===== config.mk =====
export PLATFORM = asap7
export DESIGN_NAME = axi_burst_writer
export DESIGN_NICKNAME = d
export VERILOG_FILES = /design/src/rtl/axi_burst_writer.sv
export SDC_FILE = /design/constraint.sdc
export NUM_CORES = 1
export LEC_CHECK = 0
export ABC_AREA = 1
export BUFFER_PORTS_ARGS = -buffer_cell BUFx4_ASAP7_75t_R
export CORE_UTILIZATION = 48
export CORNER = TC
export DETAILED_ROUTE_END_ITERATION = 7
export GPL_ROUTABILITY_DRIVEN = 0
export PLACE_DENSITY = 0.76
export SETUP_SLACK_MARGIN = 40.0
export SYNTH_ARGS = -nofsm -noshare
export SYNTH_HDL_FRONTEND = slang
export SYNTH_SLANG_ARGS = --single-unit

===== constraint.sdc =====
# times in ps, capacitances in fF
create_clock -name clk -period 310 [get_ports clk]
set_input_delay 15.5 -clock clk [delete_from_list [all_inputs] [get_ports clk]]
set_output_delay 15.5 -clock clk [all_outputs]
set_load 1 [all_outputs]

===== src/rtl/axi_burst_writer.sv =====
// axi_burst_writer: issues one AXI4 INCR write burst per start request.
// The address phase completes before any data. W beats flow from an upstream
// valid/ready stream through a one-entry output register. The B response is
// collected last and reported with done/err pulses.
module axi_burst_writer #(
    parameter int DATA_W    = 32,
    parameter int ADDR_W    = 32,
    parameter int BURST_LEN = 256
) (
    input  logic              clk,
    input  logic              rst,
    input  logic              start,
    input  logic [ADDR_W-1:0] start_addr,
    input  logic [DATA_W-1:0] din,
    input  logic              din_valid,
    output logic              din_ready,
    output logic [ADDR_W-1:0] M_AWADDR,
    output logic [7:0]        M_AWLEN,
    output logic              M_AWVALID,
    input  logic              S_AWREADY,
    output logic [DATA_W-1:0] M_WDATA,
    output logic              M_WLAST,
    output logic              M_WVALID,
    input  logic              S_WREADY,
    input  logic              BVALID,
    input  logic [1:0]        BRESP,
    output logic              BREADY,
    output logic              busy,
    output logic              done,
    output logic              err
);

    localparam int CNT_W = $clog2(BURST_LEN + 1);
    localparam logic [CNT_W-1:0] LEN_C  = CNT_W'(BURST_LEN);
    localparam logic [CNT_W-1:0] LAST_C = CNT_W'(BURST_LEN - 1);
    localparam logic [CNT_W-1:0] ONE_C  = CNT_W'(1);

    typedef enum logic [1:0] {
        ST_IDLE = 2'd0,
        ST_ADDR = 2'd1,
        ST_DATA = 2'd2,
        ST_RESP = 2'd3
    } state_t;

    state_t            state_q, state_d;
    logic [ADDR_W-1:0] awaddr_q, awaddr_d;
    logic              awvalid_q, awvalid_d;
    logic [DATA_W-1:0] wdata_q, wdata_d;
    logic              wvalid_q, wvalid_d;
    logic              wlast_q, wlast_d;
    logic              bready_q, bready_d;
    logic              busy_q, busy_d;
    logic              done_q, done_d;
    logic              err_q, err_d;
    logic [CNT_W-1:0]  loaded_q, loaded_d;
    logic [CNT_W-1:0]  sent_q, sent_d;

    logic din_ready_s;
    logic load_s;
    logic w_hs_s;

    // The output register may refill in the same cycle it drains, so a new
    // beat is accepted whenever the register is empty or being handshaked.
    assign din_ready_s = (state_q == ST_DATA) && (loaded_q < LEN_C) && (!wvalid_q || S_WREADY);
    assign load_s      = din_valid && din_ready_s;
    assign w_hs_s      = wvalid_q && S_WREADY;

    // Next-state and next-output computation for the burst sequencer.
    always_comb begin
        state_d   = state_q;
        awaddr_d  = awaddr_q;
        awvalid_d = awvalid_q;
        wdata_d   = wdata_q;
        wvalid_d  = wvalid_q;
        wlast_d   = wlast_q;
        bready_d  = bready_q;
        busy_d    = busy_q;
        done_d    = 1'b0;
        err_d     = 1'b0;
        loaded_d  = loaded_q;
        sent_d    = sent_q;
        case (state_q)
            ST_IDLE: begin
                if (start) begin
                    awaddr_d  = start_addr;
                    awvalid_d = 1'b1;
                    busy_d    = 1'b1;
                    state_d   = ST_ADDR;
                end else begin
                    state_d = ST_IDLE;
                end
            end
            ST_ADDR: begin
                if (S_AWREADY) begin
                    awvalid_d = 1'b0;
                    loaded_d  = {CNT_W{1'b0}};
                    sent_d    = {CNT_W{1'b0}};
                    state_d   = ST_DATA;
                end else begin
                    state_d = ST_ADDR;
                end
            end
            ST_DATA: begin
                if (load_s) begin
                    wdata_d  = din;
                    wvalid_d = 1'b1;
                    wlast_d  = (loaded_q == LAST_C);
                    loaded_d = loaded_q + ONE_C;
                end else if (w_hs_s) begin
                    wvalid_d = 1'b0;
                    wlast_d  = 1'b0;
                end else begin
                    wvalid_d = wvalid_q;
                end
                if (w_hs_s) begin
                    sent_d = sent_q + ONE_C;
                    if (sent_q == LAST_C) begin
                        bready_d = 1'b1;
                        state_d  = ST_RESP;
                    end else begin
                        state_d = ST_DATA;
                    end
                end else begin
                    state_d = ST_DATA;
                end
            end
            ST_RESP: begin
                if (BVALID) begin
                    done_d   = 1'b1;
                    err_d    = (BRESP != 2'b00);
                    bready_d = 1'b0;
                    busy_d   = 1'b0;
                    state_d  = ST_IDLE;
                end else begin
                    state_d = ST_RESP;
                end
            end
            default: begin
                state_d = ST_IDLE;
            end
        endcase
    end

    // State and registered outputs; reset aborts any burst in flight.
    always_ff @(posedge clk or posedge rst) begin
        if (rst) begin
            state_q   <= ST_IDLE;
            awaddr_q  <= {ADDR_W{1'b0}};
            awvalid_q <= 1'b0;
            wdata_q   <= {DATA_W{1'b0}};
            wvalid_q  <= 1'b0;
            wlast_q   <= 1'b0;
            bready_q  <= 1'b0;
            busy_q    <= 1'b0;
            done_q    <= 1'b0;
            err_q     <= 1'b0;
            loaded_q  <= {CNT_W{1'b0}};
            sent_q    <= {CNT_W{1'b0}};
        end else begin
            state_q   <= state_d;
            awaddr_q  <= awaddr_d;
            awvalid_q <= awvalid_d;
            wdata_q   <= wdata_d;
            wvalid_q  <= wvalid_d;
            wlast_q   <= wlast_d;
            bready_q  <= bready_d;
            busy_q    <= busy_d;
            done_q    <= done_d;
            err_q     <= err_d;
            loaded_q  <= loaded_d;
            sent_q    <= sent_d;
        end
    end

    assign din_ready = din_ready_s;
    assign M_AWADDR  = awaddr_q;
    assign M_AWLEN   = 8'(BURST_LEN - 1);
    assign M_AWVALID = awvalid_q;
    assign M_WDATA   = wdata_q;
    assign M_WLAST   = wlast_q;
    assign M_WVALID  = wvalid_q;
    assign BREADY    = bready_q;
    assign busy      = busy_q;
    assign done      = done_q;
    assign err       = err_q;

endmodule


==> results_dict.tcl, run 1 <==
set metrics [dict create \
    drc 0 \
    final_max_slew_viol_count 0 \
    p_leak_nw 68.6 \
    skew_ps 4.50 \
    wl_per_cell_um 1.64 \
    slew-limit-headroom 0.467 \
    totalWireLength_mm 1.45 \
    irDropWorstVdd_v 0.00609 \
    yosys.area.top_type "DFFASRHQNx1" \
    hold_viol_final 0 \
    via_per_inst 5.95 \
    grt_usage 0.101 \
    cts_tree "built" \
    rows 42 \
    fin_nets 867 \
    synthTopCellsByArea "DFFASRHQNx1, AO21x1, NOR2x1" \
    dieArea_um2 181 \
    setup.worst_path.class "reg -> reg" \
    grt-ovfl-total 0 \
    path_clk_slew_ps 26 \
    io_pins 153 \
    start_util 0.487 \
    drive_above_1_share 0.381 \
    first_pass_iters 4 \
    dpl.cell_count 750 \
    critPathLaunch "M_WVALID" \
    grt_pass1_wl_mm 2.37 \
    maxCapViolCount 0 \
    grt_pass1_vias 5111 \
    crit_path_top_delay_cell "DFFASRHQNx1" \
    arrival_ps 316 \
    fin_setup_tns_ps 0 \
    powerDensity_nw_per_um2 17000 \
    tightestPinTransition_ps 171 \
    die_y_um 13.5 \
    ys_types 25 \
    final_cell_mix "BUFx4, BUFx2, TIEHIx1" \
    required_ps 357 \
    clk_latency_ps 65 \
    fin_cells 881 \
    ant_nets 0 \
    avgSynthCellArea_um2 0.142 \
    cts.sinks 91 \
    cp-start-kind "flip-flop" \
    die_x_um 13.5 \
    final.fill_count 617 \
    min_period_ps 269 \
    path_max_fanout 35 \
    vias 5244 \
    ys.warnings.count 1 \
    cp_cell_sequence "OAI21x1 > NOR2x2 > BUFx6f > NAND2x2 > BUFx3 > AO21x1" \
    numCtsBuffers 9 \
    layout_commonest_cell "BUFx4" \
    cts_max_path_buffers 2 \
    finalCritPeriodShare 0.868 \
    io_buffers 144 \
    diodes 0 \
    yosysSeqAreaShare 0.548 \
    area_growth_pct 49.0 \
    hpwl_um 997 \
    cpPeakStageDelay_ps 75 \
    status "completed" \
    hold_path.startpoint "din[9]" \
    fmax_mhz 3720 \
    fin_ws_ps 41.0 \
    drtIter0Drc 116 \
    cts_root_buf "BUFx4" \
    pre_cts_slack_ps 5.78 \
    rsz0062_at_grt "true" \
    yosysTopAreaCellShare 0.548 \
    grt_max_degree 51 \
    netlist_area_um2 63.0 \
    r2r-start "M_WVALID" \
    synth-seq-cells 91 \
    synth_cells 443 \
    setup_viol 0 \
    hold_path_class "in -> reg" \
    critPathCaptureType "flip-flop" \
    core_um2 129 \
    htreeDepth 3 \
]
==> layout make-up <==
cell class / count / area [µm²] / share of cell area
Sequential cell: 91 / 34.5 / 0.368
Timing Repair Buffer: 268 / 24.4 / 0.260
Multi-Input combinational cell: 232 / 22.3 / 0.238
Tie cell: 99 / 4.33 / 0.0462
Inverter: 93 / 4.24 / 0.0452
Tap cell: 84 / 2.45 / 0.0261
Clock buffer: 13 / 1.47 / 0.0157
Clock inverter: 1 / 0.0875 / 0.000933
==> cell usage after synthesis (all sizes together) <==
library cell  number
AND2               1
AND3              40
AND4               1
AO21              77
AOI21              9
AOI211             1
BUF               26
DFFASRHQN         91
INV               93
NAND2             21
NAND3              4
NOR2              52
NOR3               2
OA21               5
OAI21             10
OAI22              1
OR3                4
TIEHI              1
XOR2               4
==> routing by layer <==
metal	routed length, µm	GRT usage
M5	101	0.0490
M6	0	0
M7	0	0
M3	725	0.208
M2	484	0.214
M4	137	0.0249
==> state kept, by name, indices dropped and copies added, names as in the netlist <==
signal     cells
BREADY         1
M_AWADDR      32
M_AWVALID      1
M_WDATA       32
M_WLAST        1
M_WVALID       1
busy           1
done           1
err            1
loaded_q       9
sent_q         9
state_q        2
==> where the power goes <==
group / internal [mW] / switching [mW]
Sequential: 0.515 / 0.0838
Combinational: 0.437 / 0.364
Clock: 0.0872 / 0.109
==> cell families (layout without fill, tap and decap cells) <==
| logic type | Yosys count | after routing | share of synthesized area |
|---|---|---|---|
| simple gates | 125 | 125 | 0.188 |
| other cells | 1 | 99 | 0.000695 |
| xor+xnor | 4 | 4 | 0.0102 |
| flops | 91 | 91 | 0.548 |
| compound gates | 103 | 103 | 0.155 |
| buf+inv | 119 | 375 | 0.0982 |
==> final timing paths <==
kind	end	slack (ps)	depth (start not counted)
setup / recovery	M_WDATA[4]	41	6
hold / removal	M_WDATA[9]	4	4
setup reg to reg	M_WDATA[4]	41	6
hold reg to reg	M_WLAST	56	1
max in group asynchronous	err	177	5
min in group asynchronous	M_AWADDR[8]	15	4
==> per-stage QoR <==
stage | utilization | hold WS, ps | total power, mW | instance area (µm²)
after floorplan | - | 23.4 | 1.06 | 67.2
after global placement | 0.644 | 47.9 | 1.34 | 83.2
after detailed placement | 0.644 | 48.1 | 1.35 | 83.2
after CTS | 0.722 | 1.19 | 1.59 | 93.2
after global routing | 0.726 | 0.647 | 1.66 | 93.8
final | 0.726 | 3.86 | 1.60 | 93.8
==> what timing repair did <==
| action | 4_1_cts | 5_1_grt |
|---|---|---|
| hold endpoints to repair | 115 | 2 |
| pin swaps | 2 | 3 |
| hold buffers | 104 | 2 |
| endpoints found under the setup margin | 51 | 8 |
| resized for setup | 6 | 0 |
| setup buffers | 7 | 4 |
==> critical path: cells and delay by family (launching register included) <==
kind / cells / cell delay [ps]
simple gates: 2 / 30
flops: 1 / 75
compound gates: 2 / 59
buf+inv: 2 / 71
(Power assumes the default switching activity.)
==> inputs of run 2 (changes only) <==
--- a/config.mk
+++ b/config.mk
@@ -7,12 +7,12 @@
 export LEC_CHECK = 0
 export ABC_AREA = 1
 export BUFFER_PORTS_ARGS = -buffer_cell BUFx4_ASAP7_75t_R
-export CORE_UTILIZATION = 48
+export CORE_UTILIZATION = 53
 export CORNER = TC
 export DETAILED_ROUTE_END_ITERATION = 7
 export GPL_ROUTABILITY_DRIVEN = 0
-export PLACE_DENSITY = 0.76
-export SETUP_SLACK_MARGIN = 40.0
+export PLACE_DENSITY = 0.82
+export SETUP_SLACK_MARGIN = 50.0
 export SYNTH_ARGS = -nofsm -noshare
 export SYNTH_HDL_FRONTEND = slang
 export SYNTH_SLANG_ARGS = --single-unit
==> results_dict.tcl, run 2 (synthesis gave the netlist of run 1 again) <==
set metrics [dict create \
    status "finished, violations left" \
    violations "negative hold slack" \
    fin_ws_ps 48.8 \
    core_um2 117 \
    holdWs_ps -3.51 \
    cts_max_path_buffers 2 \
    crit_path_top_delay_cell "DFFASRHQNx1" \
    setup.worst_path.class "reg -> reg" \
    fin_nets 883 \
    io_pins 153 \
    ff2ff_setup_slack_ps 49 \
    sw_frac_of_total 0.360 \
    cts.sinks 91 \
    tightestPinTransition_ps 146 \
    grt_max_degree 68 \
    regToRegEndpoint "loaded_q[4]" \
    dieArea_um2 166 \
    htreeDepth 3 \
    min_period_ps 261 \
    critPathLaunch "state_q[0]" \
    drtIter0Drc 124 \
    ant_nets 0 \
    die_y_um 12.9 \
    drive_above_1_share 0.395 \
    rsz0062_at_grt "true" \
    required_ps 358 \
    grt_usage 0.114 \
    slew-limit-headroom 0.544 \
    first_pass_iters 3 \
    start_util 0.537 \
    clk_latency_ps 66 \
    vias 5380 \
    fin_setup_tns_ps 0 \
    path_clk_slew_ps 28 \
    drc 0 \
    numCtsBuffers 9 \
    maxCapViolCount 0 \
    wl_per_cell_um 1.82 \
    pre_cts_slack_ps 30.8 \
    critPathCaptureType "flip-flop" \
    crit_end "loaded_q[4]" \
    cts_tree "built" \
    io_buffers 144 \
    finalPower_mw 1.65 \
    cp-start-kind "flip-flop" \
    via_per_inst 6.01 \
    skew_ps 4.39 \
    finalCritPeriodShare 0.843 \
    path_depth 8 \
    cp_cell_sequence "BUFx3 > INVx4 > NAND3x2 > INVx4 > AOI21x1 > BUFx3 > AND2x2 > AO21x1" \
    internal_power_mw 1.05 \
    final_cell_mix "BUFx4, BUFx2, TIEHIx1" \
    clkPwrFrac 0.120 \
    area_growth_pct 51.4 \
    r2r-start "state_q[0]" \
    p_leak_nw 70.8 \
    crit_buf_inv 4 \
    diodes 0 \
    combPwrFrac 0.513 \
    path_max_fanout 6 \
    die_x_um 12.9 \
    switchingPower_uw 593 \
    hold_viol_final 9 \
    cp_top_family "buffers and inverters" \
    cts_root_buf "BUFx4" \
    seq_power_share 0.367 \
    layout_commonest_cell "BUFx4" \
    grt_pass1_vias 5040 \
    powerDensity_nw_per_um2 17300 \
    totalWireLength_mm 1.63 \
    irDropWorstVdd_v 0.0110 \
    rows 40 \
    grt_pass1_wl_mm 2.44 \
    final_max_slew_viol_count 0 \
    setup_viol 0 \
    hold_path_class "in -> async" \
    arrival_ps 309 \
    cpPeakStageDelay_ps 73 \
    fmax_mhz 3830 \
    hpwl_mm 1.01 \
    ff2ff_path_depth 8 \
    grt-ovfl-total 0 \
]
[run 2: area by class of cell]
cell class | instances | area, µm²
Clock buffer | 11 | 1.20
Clock inverter | 5 | 0.437
Fill cell | 471 | 21.9
Inverter | 93 | 4.26
Multi-Input combinational cell | 233 | 22.4
Sequential cell | 91 | 34.5
Tap cell | 80 | 2.33
Tie cell | 99 | 4.33
Timing Repair Buffer | 283 | 25.8
[run 2: through the flow]
stage	instance area, µm²	cells	util
3_3_place_gp	83.3	748	0.711
5_1_grt	95.3	895	0.813
6_report	95.3	895	0.813
4_1_cts	93.6	876	0.799
3_5_place_dp	83.3	748	0.711
2_1_floorplan	67.2	541	-
[run 2: worst min-delay path by stage]
| stage | cells past startpoint | end | slack, ps |
|---|---|---|---|
| global route | 3 | M_WDATA[6] | -1 |
| finish | 3 | M_AWADDR[3] | -4 |
| CTS | 3 | M_WDATA[6] | 0.7 |
| detailed placement | 2 | M_AWADDR[30] | 48 |
| global placement | 2 | M_AWADDR[30] | 48 |
| floorplan | 1 | M_AWADDR[19] | 23 |
[run 2: power groups by stage]
stage	registers [mW]	logic (mW)	clock network, mW
2_1_floorplan	0.602	0.462	0
3_3_place_gp	0.612	0.729	0
3_5_place_dp	0.616	0.738	0
4_1_cts	0.600	0.803	0.200
5_1_grt	0.611	0.881	0.211
6_report	0.604	0.844	0.198
[run 2: worst reg2reg max path, stage delays in order (launching register included)]
cell and delay (ps):
DFFASRHQNx1 73, BUFx3 29, INVx4 12, NAND3x2 23, INVx4 14, AOI21x1 30
BUFx3 30, AND2x2 20, AO21x1 15
[run 2: what timing repair did]
| action | CTS | global route |
|---|---|---|
| pin swaps | 3 | 3 |
| endpoints found under the hold margin | 113 | 7 |
| hold buffers | 104 | 7 |
| cloned | 0 | 3 |
| setup buffers | 8 | 9 |
| gates resized for setup | 11 | 5 |
| setup endpoints to repair | 57 | 24 |
[run 2: layer usage]
layer  vias up  global-route usage  wire [µm]
M1        2005                   -          -
M2        2810               0.238        496
M3         447               0.246        857
M4         118              0.0327        184
M5           0              0.0442         95
M6           0                   0          0
M7           -                   0          0
